<file path="src/rtl/pc_unit_ras_pkg.sv">
// Shared defaults and redirect-source encoding for the PC unit with return-address stack.
package pc_unit_ras_pkg;

  localparam int          DEF_SIZE      = 32;
  localparam int          DEF_INC       = 4;
  localparam logic [31:0] DEF_RESET_VEC = 32'h0000_0000;
  localparam logic [31:0] DEF_TRAP_VEC  = 32'h0000_0080;
  localparam int          DEF_RAS_DEPTH = 4;

  // Where the next pc comes from, in decreasing priority order.
  typedef enum logic [3:0] {
    RST,
    TRAP,
    HOLD,
    TAIL,
    CALL,
    RET,
    RET_UNF,
    BR,
    SEQ
  } redirect_src_e;

endpackage

</file>
<file path="src/rtl/pc_unit_ras_stack.sv">
// Circular return-address stack: a write pointer plus an occupancy count.
// When full, a push lands on the oldest slot, so the newest entries survive.
module ras_stack
  import pc_unit_ras_pkg::*;
#(
  parameter int SIZE      = DEF_SIZE,
  parameter int RAS_DEPTH = DEF_RAS_DEPTH
) (
  input  logic            clk,
  input  logic            reset,
  input  logic            push,
  input  logic            pop,
  input  logic            replace,
  input  logic [SIZE-1:0] wdata,
  output logic [SIZE-1:0] rdata,
  output logic            empty,
  output logic            full,
  output logic            ovf_evt
);

  localparam int PW = $clog2(RAS_DEPTH);
  localparam int CW = PW + 1;

  logic [SIZE-1:0] stack_q [RAS_DEPTH];
  logic [PW-1:0]   wr_ptr_q;
  logic [PW-1:0]   top_ptr;
  logic [CW-1:0]   count_q;

  assign top_ptr = wr_ptr_q - PW'(1);
  assign rdata   = stack_q[top_ptr];
  assign empty   = (count_q == '0);
  assign full    = (count_q == CW'(RAS_DEPTH));
  assign ovf_evt = push & full;

  // Pointer and count: push wins over pop; a pop on an empty stack is ignored.
  always_ff @(posedge clk) begin
    if (reset) begin
      wr_ptr_q <= '0;
      count_q  <= '0;
    end else if (push) begin
      wr_ptr_q <= wr_ptr_q + PW'(1);
      if (!full) count_q <= count_q + CW'(1);
    end else if (pop && !empty) begin
      wr_ptr_q <= wr_ptr_q - PW'(1);
      count_q  <= count_q - CW'(1);
    end
  end

  // Stack storage; contents are don't-care after reset, so no reset here.
  always_ff @(posedge clk) begin
    if (push) begin
      stack_q[wr_ptr_q] <= wdata;
    end else if (replace) begin
      stack_q[top_ptr] <= wdata;
    end
  end

endmodule

</file>
<file path="src/rtl/pc_unit_ras.sv">
// Fetch-stage program counter with sequential, branch, call/return, trap and stall handling.
module pc_unit_ras
  import pc_unit_ras_pkg::*;
#(
  parameter int              SIZE      = DEF_SIZE,
  parameter int              INC       = DEF_INC,
  parameter logic [SIZE-1:0] RESET_VEC = DEF_RESET_VEC,
  parameter logic [SIZE-1:0] TRAP_VEC  = DEF_TRAP_VEC,
  parameter int              RAS_DEPTH = DEF_RAS_DEPTH
) (
  input  logic            clk,
  input  logic            reset,
  input  logic            stall,
  input  logic            branch,
  input  logic            call,
  input  logic            ret,
  input  logic            trap,
  input  logic [SIZE-1:0] branch_target,
  output logic [SIZE-1:0] pc,
  output logic [SIZE-1:0] pc_4,
  output logic            ras_empty,
  output logic            ras_full,
  output logic            ras_ovf,
  output logic            ras_unf
);

  redirect_src_e   src;
  logic [SIZE-1:0] pc_next;
  logic [SIZE-1:0] ras_top;
  logic            ras_push;
  logic            ras_pop;
  logic            ras_replace;
  logic            ovf_evt;
  logic            set_unf;

  assign pc_4 = pc + SIZE'(INC);

  ras_stack #(
    .SIZE      (SIZE),
    .RAS_DEPTH (RAS_DEPTH)
  ) u_ras (
    .clk     (clk),
    .reset   (reset),
    .push    (ras_push),
    .pop     (ras_pop),
    .replace (ras_replace),
    .wdata   (pc_4),
    .rdata   (ras_top),
    .empty   (ras_empty),
    .full    (ras_full),
    .ovf_evt (ovf_evt)
  );

  // Priority decode of the redirect source, first match wins.
  always_comb begin
    src = SEQ;
    if (reset)                  src = RST;
    else if (trap)              src = TRAP;
    else if (stall)             src = HOLD;
    else if (call && ret)       src = TAIL;
    else if (call)              src = CALL;
    else if (ret && !ras_empty) src = RET;
    else if (ret)               src = RET_UNF;
    else if (branch)            src = BR;
  end

  // Next pc and stack commands for the selected source.
  always_comb begin
    pc_next     = pc_4;
    ras_push    = 1'b0;
    ras_pop     = 1'b0;
    ras_replace = 1'b0;
    set_unf     = 1'b0;
    unique case (src)
      RST:     pc_next = RESET_VEC;
      TRAP:    pc_next = TRAP_VEC;
      HOLD:    pc_next = pc;
      TAIL: begin
        // A tail call reuses the caller's slot; with nothing to reuse it is a push.
        pc_next     = branch_target;
        ras_push    = ras_empty;
        ras_replace = !ras_empty;
      end
      CALL: begin
        pc_next  = branch_target;
        ras_push = 1'b1;
      end
      RET: begin
        pc_next = ras_top;
        ras_pop = 1'b1;
      end
      RET_UNF: begin
        pc_next = pc_4;
        set_unf = 1'b1;
      end
      BR:      pc_next = branch_target;
      default: pc_next = pc_4;
    endcase
  end

  // Fetch address register.
  always_ff @(posedge clk) begin
    if (reset) pc <= RESET_VEC;
    else       pc <= pc_next;
  end

  // Sticky overflow/underflow flags, cleared only by reset.
  always_ff @(posedge clk) begin
    if (reset) begin
      ras_ovf <= 1'b0;
      ras_unf <= 1'b0;
    end else begin
      if (ovf_evt) ras_ovf <= 1'b1;
      if (set_unf) ras_unf <= 1'b1;
    end
  end

endmodule
</file>
<file path="config.mk">
export PLATFORM = ihp-sg13g2
export DESIGN_NAME = pc_unit_ras
export DESIGN_NICKNAME = d
export VERILOG_FILES = /design/src/rtl/pc_unit_ras_pkg.sv /design/src/rtl/pc_unit_ras_stack.sv /design/src/rtl/pc_unit_ras.sv
export SDC_FILE = /design/constraint.sdc
export NUM_CORES = 1
export LEC_CHECK = 0
export ABC_CLOCK_PERIOD_IN_PS = 1400
export BUFFER_PORTS_ARGS = -buffer_cell sg13g2_buf_2
export CAP_MARGIN = 40
export CORE_MARGIN = 20
export CORE_UTILIZATION = 53
export DETAILED_ROUTE_END_ITERATION = 12
export GPL_ROUTABILITY_DRIVEN = 0
export PLACE_DENSITY = 0.84
export SYNTH_ARGS = -nofsm -noshare
export SYNTH_HDL_FRONTEND = slang
export SYNTH_SLANG_ARGS = --single-unit
</file>
<file path="constraint.sdc">
create_clock -name clk -period 1.4 [get_ports clk]
set_input_delay 0.21 -clock clk [delete_from_list [all_inputs] [get_ports clk]]
set_output_delay 0.21 -clock clk [all_outputs]
set_load 0.03 [all_outputs]
</file>
==> flow_summary.json, run 1 <==
{
  "drc": 0,
  "multi_input_area_um2": 6870,
  "grt_pass1_wl_um": 54900,
  "rsz0062_at_grt": "yes",
  "portBuffers": 106,
  "worstSetupPathType": "reg2out",
  "drt_iter0_drc": 634,
  "whs_endpoint": "pc[24]$_SDFFE_PP0N_",
  "grt_overflow_total": 0,
  "worstRegToRegCells": 10,
  "taps": 0,
  "worstPathArrival_ns": 1.73,
  "wl_metal2_um": 21700,
  "wl_metal4_um": 3420,
  "dr.pass1.iters": 5,
  "hold_viol_final": 0,
  "tightest_slew_ns": 0.326,
  "ys_types": 35,
  "powerDensity_nw_per_um2": 575,
  "antenna-diode-count": 0,
  "worst_ir_drop_vdd_mv": 13.5,
  "die_h_um": 212,
  "synth_top_cell_by_area": "dfrbpq_1",
  "avgSynthCellArea_um2": 22.1,
  "crit_start": "pc[5]$_SDFFE_PP0N_",
  "cts_buffers": 49,
  "ys_ff_latch": 167,
  "root_buffer": "buf_8",
  "ant_nets": 0,
  "synth_cells": 709,
  "track_usage_pct": 10.8,
  "grt_antenna_before_repair": 0,
  "period_needed_ns": 1.94,
  "core-area_um2": 28500,
  "synth_ff_type": "dfrbpq_1",
  "initial_core_util_pct": 55.0,
  "clockBufferDepth": 3,
  "fin_ws_ns": -0.540,
  "htree_levels": 5,
  "violations": "max-fanout violations, negative setup slack",
  "grt_pass1_vias": 7304,
  "ios": 107,
  "endpoint_kind": "primary output",
  "yosys_warnings": 1,
  "dp_hpwl_um": 26000,
  "r2r_slack_ns": -0.24,
  "row_count": 44,
  "p_total_uw": 12600,
  "final_nets": 1240,
  "hold_ws_ns": 0.0663,
  "path_clk_slew_ns": 0.03,
  "synth_top_cell_area_share_pct": 52.2,
  "leakage_uw": 0.628,
  "worstPathRequired_ns": 1.19,
  "max-slew-margin-rel_pct": 87.0,
  "slew_violations": 0,
  "area_delta_synth_final_pct": 39.8,
  "nFillCells": 976,
  "viasPerCell": 6.49,
  "hp-start": "branch_target[24]",
  "reg2reg_from": "pc[5]$_SDFFE_PP0N_",
  "worstHoldPathCells": 3,
  "drv_fanout": 1,
  "fp.dieW_um": 212,
  "path_max_fanout": 4,
  "die-area_um2": 44900,
  "skew_ns": 0.0129,
  "clk-insertion-delay-late_ns": 0.38,
  "register_area_um2": 8210,
  "start_kind": "register",
  "min_period_over_period_pct": 139,
  "min_path_type": "in2reg",
  "clock.fmax_ghz": 0.516,
  "wl_per_cell_um": 34.3,
  "drive_above_1_share_pct": 27.6,
  "regToRegEndpoint": "u_ras.stack_q[1][24]$_DFFE_PP_",
  "grt_max_degree": 17,
  "wl_um": 41400,
  "utilization_pct": 76.8,
  "synth.top_cells.by_area": "dfrbpq_1 52%, mux2_1 15%, mux4_1 7.8%",
  "cts_sinks": 167,
  "finalSetupViolations": 123,
  "drv_cap": 0,
  "yosysMostFrequentCell": "dfrbpq_1",
  "wl_metal3_um": 16200,
  "status": "finished, violations left",
  "cts_tree": "built",
  "synth.top_cells.by_count": "167 x dfrbpq_1, 128 x mux2_1, 38 x o21ai_1",
  "synth_sequential_area_ratio_pct": 52.2,
  "vias": 7843,
  "syn_area_um2": 15700
}
## worst max path at each step
stage / slack, ns / depth (start not counted) / endpoint
after floorplan: -0.22 / 10 / u_ras.stack_q[0][28]$_DFFE_PP_
after global placement: -0.08 / 8 / pc[16]$_SDFFE_PP0N_
after detailed placement: -0.12 / 8 / pc[16]$_SDFFE_PP0N_
after CTS: -0.44 / 8 / pc_4[23]
after global routing: -0.68 / 8 / pc_4[24]
final: -0.54 / 8 / pc_4[24]
## where the power goes
part / internal [µW] / total (µW) / switching (µW)
Sequential: 6680 / 6740 / 67.0
Clock: 3420 / 5080 / 1650
Combinational: 338 / 768 / 430
## worst max-delay path: stages, from the launching register on
cell,delay (ns)
dfrbpq_2,0.19
nand4_1,0.17
buf_4,0.13
nor3_2,0.16
nand3_1,0.14
buf_1,0.11
nor2_2,0.06
xor2_1,0.21
buf_2,0.18
## registers in the layout, summed over array words and instances (netlist names)
register and cells:
ras_ovf 1, u_ras.wr_ptr_q 2, ras_unf 1, u_ras.stack_q 128, u_ras.count_q 3, pc 32
## through the flow
stage	area [µm²]	worst slack [ns]	cells	setup TNS (ns)
global placement	18900	-0.0829	1080	-1.09
global route	21900	-0.680	1208	-32.99
floorplan	17200	-0.215	875	-10.60
finish	21900	-0.540	1208	-17.27
CTS	21000	-0.437	1188	-13.45
detailed placement	18900	-0.117	1080	-2.74
## per-layer routing
layer | global-route usage [%] | vias to the layer above | part of all wire (%)
Metal1 | - | 3601 | -
Metal2 | 28.3 | 3755 | 52
Metal3 | 16.0 | 475 | 39
Metal4 | 0.474 | 12 | 8.3
Metal5 | 0 | - | 0.18
## layout make-up
type	instances	area share [%]
Multi-Input combinational cell	457	31.4
Inverter	13	0.323
Clock buffer	51	6.93
Sequential cell	167	37.5
Timing Repair Buffer	346	18.2
Tie cell	167	5.53
Clock inverter	7	0.174
## cell usage in the layout (no fill, tap or decap), drive strengths merged
cell type    netlist  final
and3               8      8
nand2b            10     10
nor2              24     24
and4               4      4
inv               13     20
mux4              32     32
nor4              10     10
and2               9      9
or3                2      2
xnor2             25     25
o21ai             38     38
a221oi            24     24
mux2             128    128
nand3             20     20
nor3              17     17
dfrbpq           167    167
nand2             31     31
a22oi              9      9
a21oi             30     30
xor2              10     10
nor2b              5      5
tiehi              1    167
dlygate4sd3        0      1
nand4             11     11
or4                4      4
buf               71    396
nand3b             3      3
or2                2      2
a21o               1      1
## cell families (layout without fill, tap and decap cells)
kind of cell,after synthesis,in the layout,share of synthesized area (%)
DFF,167,167,52.2
muxes,160,160,22.6
and+or+nand+nor,160,160,9.84
AOI/OAI and AO/OA,102,102,6.87
buffers and inverters,84,417,5.16
xor gates and xnor gates,35,35,3.24
other,1,167,0.0463
## what timing repair did
| action | in CTS | in global routing |
|---|---|---|
| cloned | 0 | 0 |
| setup buffers | 58 | 67 |
| hold endpoints to repair | 1 | 0 |
| endpoints found under the setup margin | 100 | 167 |
| gates resized for setup | 44 | 114 |
| pin swaps | 32 | 48 |
| hold buffers | 1 | 0 |
Note: power is estimated with default switching activity, not from simulation.
==> run 2, diff against run 1 <==
- CORE_ASPECT_RATIO: not set -> 1.5
==> flow_summary.json, run 2 (same netlist as run 1, synthesis figures left out) <==
{
  "status": "finished, violations left",
  "violations": "max-fanout violations, negative setup slack",
  "htree_levels": 5,
  "viasPerCell": 6.53,
  "path_max_fanout": 4,
  "cts_buffers": 49,
  "taps": 0,
  "ant_nets": 0,
  "hold_ws_ns": 0.0149,
  "hold_viol_final": 0,
  "drive_above_1_share_pct": 26.6,
  "crit_path_frequent_cell": "buf_2",
  "slowest_stage": "dfrbpq_2",
  "r2r_slack_ns": -0.26,
  "wl_um": 41200,
  "worstPathRequired_ns": 1.19,
  "initial_core_util_pct": 54.7,
  "power.share.switching_pct": 17.2,
  "hp-start": "branch_target[0]",
  "area_delta_synth_final_pct": 39.0,
  "min_period_over_period_pct": 143,
  "tightest_slew_ns": 0.302,
  "top_register": "u_ras.stack_q",
  "worstPathArrival_ns": 1.79,
  "clock.fmax_ghz": 0.500,
  "intPower_uw": 10400,
  "grt_pass1_wl_um": 56300,
  "worstSetupPathType": "reg2out",
  "worst_ir_drop_vdd_mv": 9.04,
  "path_clk_slew_ns": 0.03,
  "grt_overflow_total": 0,
  "skew_ns": 0.0138,
  "crit_chain": "nand4_1, buf_1, nor3_2, and3_1, nand3_1, xnor2_1, buf_2, buf_2",
  "dr.pass1.iters": 5,
  "reg2reg_from": "pc[8]$_SDFFE_PP0N_",
  "fin_setup_tns_ns": -23.11,
  "clockBufferDepth": 3,
  "worstRegToRegCells": 12,
  "seq_power_share_pct": 53.6,
  "cts_tree": "built",
  "path_depth": 8,
  "core-area_um2": 28600,
  "p_clk_share_pct": 40.5,
  "crit_end": "pc_4[31]",
  "die_h_um": 251,
  "fp.dieW_um": 180,
  "grt_max_degree": 17,
  "drt_iter0_drc": 642,
  "crit_start": "pc[8]$_SDFFE_PP0N_",
  "ios": 107,
  "grt_antenna_before_repair": 0,
  "p_switching_uw": 2160,
  "drv_fanout": 1,
  "vias": 7945,
  "slew_violations": 0,
  "endpoint_kind": "primary output",
  "max-slew-margin-rel_pct": 88.0,
  "period_needed_ns": 2.00,
  "cpLargestDelayFamily": "simple AND/OR/NAND/NOR gates",
  "root_buffer": "buf_8",
  "leakage_uw": 0.639,
  "portBuffers": 106,
  "rsz0062_at_grt": "yes",
  "cts_sinks": 167,
  "finalSetupViolations": 145,
  "start_kind": "register",
  "powerDensity_nw_per_um2": 578,
  "die-area_um2": 45200,
  "regToRegEndpoint": "pc[16]$_SDFFE_PP0N_",
  "largest_register_ffs": 128,
  "row_count": 54,
  "grt_pass1_vias": 7482,
  "final_nets": 1249,
  "crit_buf_inv": 3,
  "combPwrFrac_pct": 5.9,
  "reg.largest.list": "u_ras.stack_q x128, pc x32, u_ras.count_q x3",
  "mostFrequentLayoutCells": "167 x tiehi, 161 x buf_2, 152 x dfrbpq_1",
  "min_path_type": "in2reg",
  "layout_commonest_cell": "tiehi",
  "antenna-diode-count": 0,
  "track_usage_pct": 11.0,
  "clk-insertion-delay-late_ns": 0.38,
  "fin_ws_ns": -0.602,
  "critical-path-max-stage-delay_ns": 0.20,
  "wl_per_cell_um": 33.8,
  "drv_cap": 0,
  "drc": 0,
  "dp_hpwl_um": 26500
}
[run 2: tightest hold or removal path, delay by kind of cell]
kind	cells	cell delay (ns)
buffers and inverters	1	0.06
AND/OR/NAND/NOR	1	0.03
AO/OA/AOI/OAI	1	0.05
[run 2: per-stage QoR]
stage	worst slack, ns	cell area, µm²	power [µW]	utilization (%)	cells
final	-0.602	21800	12600	76.1	1217
after global routing	-0.677	21800	12800	76.1	1217
after CTS	-0.399	20900	12400	73.1	1182
after detailed placement	-0.0633	18800	7440	65.9	1084
after global placement	-0.0293	18800	7420	65.9	1084
after floorplan	-0.215	17200	7200	-	875
[run 2: how the worst min path moves through the flow]
stage	cells after the start	end	slack (ns)
final	3	pc[0]$_SDFFE_PP0P_	0.01
after global routing	3	pc[0]$_SDFFE_PP0P_	-0.01
after CTS	3	pc[0]$_SDFFE_PP0P_	0.003
after detailed placement	2	u_ras.stack_q[1][2]$_DFFE_PP_	0.29
after global placement	2	ras_unf$_SDFFE_PP0P_	0.27
after floorplan	2	u_ras.stack_q[0][2]$_DFFE_PP_	0.26
[run 2: area by class of cell]
| class | instances | area (µm²) |
|---|---|---|
| multi-input combinational | 457 | 6810 |
| sequential | 167 | 8210 |
| timing repair buffer | 355 | 3910 |
| fill | 1009 | 6840 |
| tie | 167 | 1210 |
| clock inverter | 7 | 38.1 |
| clock buffer | 51 | 1520 |
| inverter | 13 | 70.8 |
[run 2: timing repair]
| action | 4_1_cts | 5_1_grt |
|---|---|---|
| hold endpoints to repair | 1 | 0 |
| resized for setup | 40 | 98 |
| setup buffers | 42 | 50 |
| hold buffers | 1 | 0 |
| pin swaps | 34 | 47 |
| endpoints found under the setup margin | 111 | 170 |
[run 2: metal layers]
layer   up-vias  track usage [%]  routed length [µm]
Metal5        -                0                   0
Metal4        0            0.505                3500
Metal3      490             15.6               16100
Metal2     3839             29.9               21500
Metal1     3616                -                   -
[run 2: power by group through the flow]
stage | clock, µW | sequential (µW) | combinational (µW)
finish | 5090 | 6740 | 745
global route | 5300 | 6750 | 796
CTS | 5030 | 6740 | 666
detailed placement | 0 | 6790 | 646
global placement | 0 | 6780 | 636
floorplan | 0 | 6810 | 390
==> run 3, diff against run 2 <==
==> constraint.sdc (replaced) <==
create_clock -name clk -period 1.4 [get_ports clk]
set_input_delay 0.21 -clock clk [delete_from_list [all_inputs] [get_ports clk]]
set_output_delay 0.21 -clock clk [all_outputs]
set_load 0.05 [all_outputs]
==> flow_summary.json, run 3 (same netlist as run 1, synthesis figures left out) <==
{
  "path_clk_slew_ns": 0.03,
  "viasPerCell": 6.25,
  "slowest_stage": "dfrbpq_2",
  "min_path_type": "in2reg",
  "worstSetupPathType": "reg2reg",
  "grt_overflow_total": 0,
  "worstPathRequired_ns": 1.64,
  "core-area_um2": 28600,
  "drive_above_1_share_pct": 27.1,
  "die-area_um2": 45200,
  "clockBufferDepth": 3,
  "finalSetupViolations": 122,
  "min_period_over_period_pct": 137,
  "endpoint_kind": "register",
  "drv_fanout": 1,
  "clk-insertion-delay-late_ns": 0.37,
  "htree_levels": 5,
  "wl_um": 38800,
  "dp_cells": 1100,
  "leakage_uw": 0.632,
  "layout_commonest_cell": "tiehi",
  "register_area_um2": 8210,
  "cts_buffers": 49,
  "ios": 107,
  "initial_core_util_pct": 54.7,
  "hold_viol_final": 0,
  "nFillCells": 1047,
  "dr.pass1.iters": 5,
  "path_max_fanout": 4,
  "fin_ws_ns": -0.515,
  "reg.largest.list": "u_ras.stack_q x128, pc x32, u_ras.count_q x3",
  "hold_ws_ns": 0.0821,
  "largest_register_ffs": 128,
  "area_delta_synth_final_pct": 38.8,
  "tightest_slew_ns": 0.267,
  "fp.dieW_um": 180,
  "clock.fmax_ghz": 0.522,
  "worstPathArrival_ns": 2.16,
  "dpl_cell_area_um2": 19200,
  "utilization_pct": 76.0,
  "antenna-diode-count": 0,
  "portBuffers": 106,
  "multi_input_area_um2": 6850,
  "rsz0062_at_grt": "yes",
  "row_count": 54,
  "drt_iter0_drc": 611,
  "final_area_um2": 21700,
  "skew_ns": 0.0102,
  "track_usage_pct": 11.2,
  "crit_chain": "nand4_1, buf_4, nor3_2, buf_1, nand3_1, buf_1, buf_1, buf_1, buf_1, buf_1, buf_1, buf_2, buf_8, nor4_2, a221oi_1, o21ai_1",
  "grt_pass1_vias": 7521,
  "stdcell_count": 1202,
  "worst_ir_drop_vdd_mv": 15.6,
  "max-slew-margin-rel_pct": 89.4,
  "cts_tree": "built",
  "wl_metal3_um": 14700,
  "wl_per_cell_um": 32.3,
  "cpLargestDelayFamily": "buffers and inverters",
  "die_h_um": 251,
  "fin_setup_tns_ns": -19.03,
  "dp_hpwl_um": 26600,
  "period_needed_ns": 1.91,
  "final_nets": 1232,
  "vias": 7507,
  "crit_path_frequent_cell": "buf_1",
  "status": "finished, violations left",
  "taps": 0,
  "crit_buf_inv": 10,
  "drv_cap": 0,
  "wl_metal4_um": 3190,
  "wl_metal2_um": 20900,
  "ant_nets": 0,
  "violations": "max-fanout violations, negative setup slack",
  "grt_max_degree": 17,
  "grt_antenna_before_repair": 0,
  "top_register": "u_ras.stack_q",
  "cts_sinks": 167,
  "powerDensity_nw_per_um2": 581,
  "start_kind": "register",
  "drc": 0,
  "grt_pass1_wl_um": 56700,
  "critical-path-max-stage-delay_ns": 0.18,
  "root_buffer": "buf_8",
  "mostFrequentLayoutCells": "167 x tiehi, 151 x dfrbpq_1, 141 x buf_2",
  "slew_violations": 0
}
==> run 3: cell type report <==
cell class,instances,share of cell area (%)
sequential,167,37.8
multi-input combinational,457,31.5
timing repair buffer,338,17.6
clock buffer,53,7.05
tie,167,5.57
inverter,13,0.325
clock inverter,7,0.175
==> run 3: per-layer routing <==
metal	share of wire [%]	GRT usage [%]
Metal2	54	31.2
Metal3	38	14.9
Metal4	8.2	1.00
Metal5	0.0077	0
==> run 3: metrics by stage <==
step,total power (µW),setup WS (ns)
4_1_cts,12600,-0.398
3_5_place_dp,7500,-0.101
5_1_grt,12900,-0.623
3_3_place_gp,7480,-0.0379
6_report,12600,-0.515
2_1_floorplan,7260,-0.406
==> run 3: path summary, 6_finish.rpt <==
path / start / end / slack, ns / cells after the start
hold reg to reg: ras_unf$_SDFFE_PP0P_ / ras_unf$_SDFFE_PP0P_ / 0.28 / 2
hold / removal: branch_target[28] / pc[28]$_SDFFE_PP0N_ / 0.08 / 3
setup / recovery: pc[2]$_SDFFE_PP0N_ / pc[23]$_SDFFE_PP0N_ / -0.51 / 16
setup reg to reg: pc[2]$_SDFFE_PP0N_ / pc[23]$_SDFFE_PP0N_ / -0.51 / 16
==> run 3: repair_timing <==
| item | in CTS | in global routing |
|---|---|---|
| resized for setup | 76 | 59 |
| setup buffers | 46 | 51 |
| pin swaps | 27 | 36 |
| hold endpoints to repair | 1 | 0 |
| hold buffers | 1 | 0 |
| setup endpoints to repair | 75 | 148 |
==> run 3: where the power goes <==
group	internal (µW)	total (µW)	switching, µW
Clock	3440	5080	1650
Sequential	6680	6740	64.4
Combinational	341	801	459
Total	10500	12600	2170
==> run 3: worst reg2reg max path, stage delays in order, from the launching register on <==
cell	delay, ns
dfrbpq_2	0.18
nand4_1	0.15
buf_4	0.12
nor3_2	0.16
buf_1	0.12
nand3_1	0.15
buf_1	0.12
buf_1	0.08
buf_1	0.07
buf_1	0.07
buf_1	0.07
buf_1	0.07
buf_2	0.08
buf_8	0.08
nor4_2	0.09
a221oi_1	0.06
o21ai_1	0.11
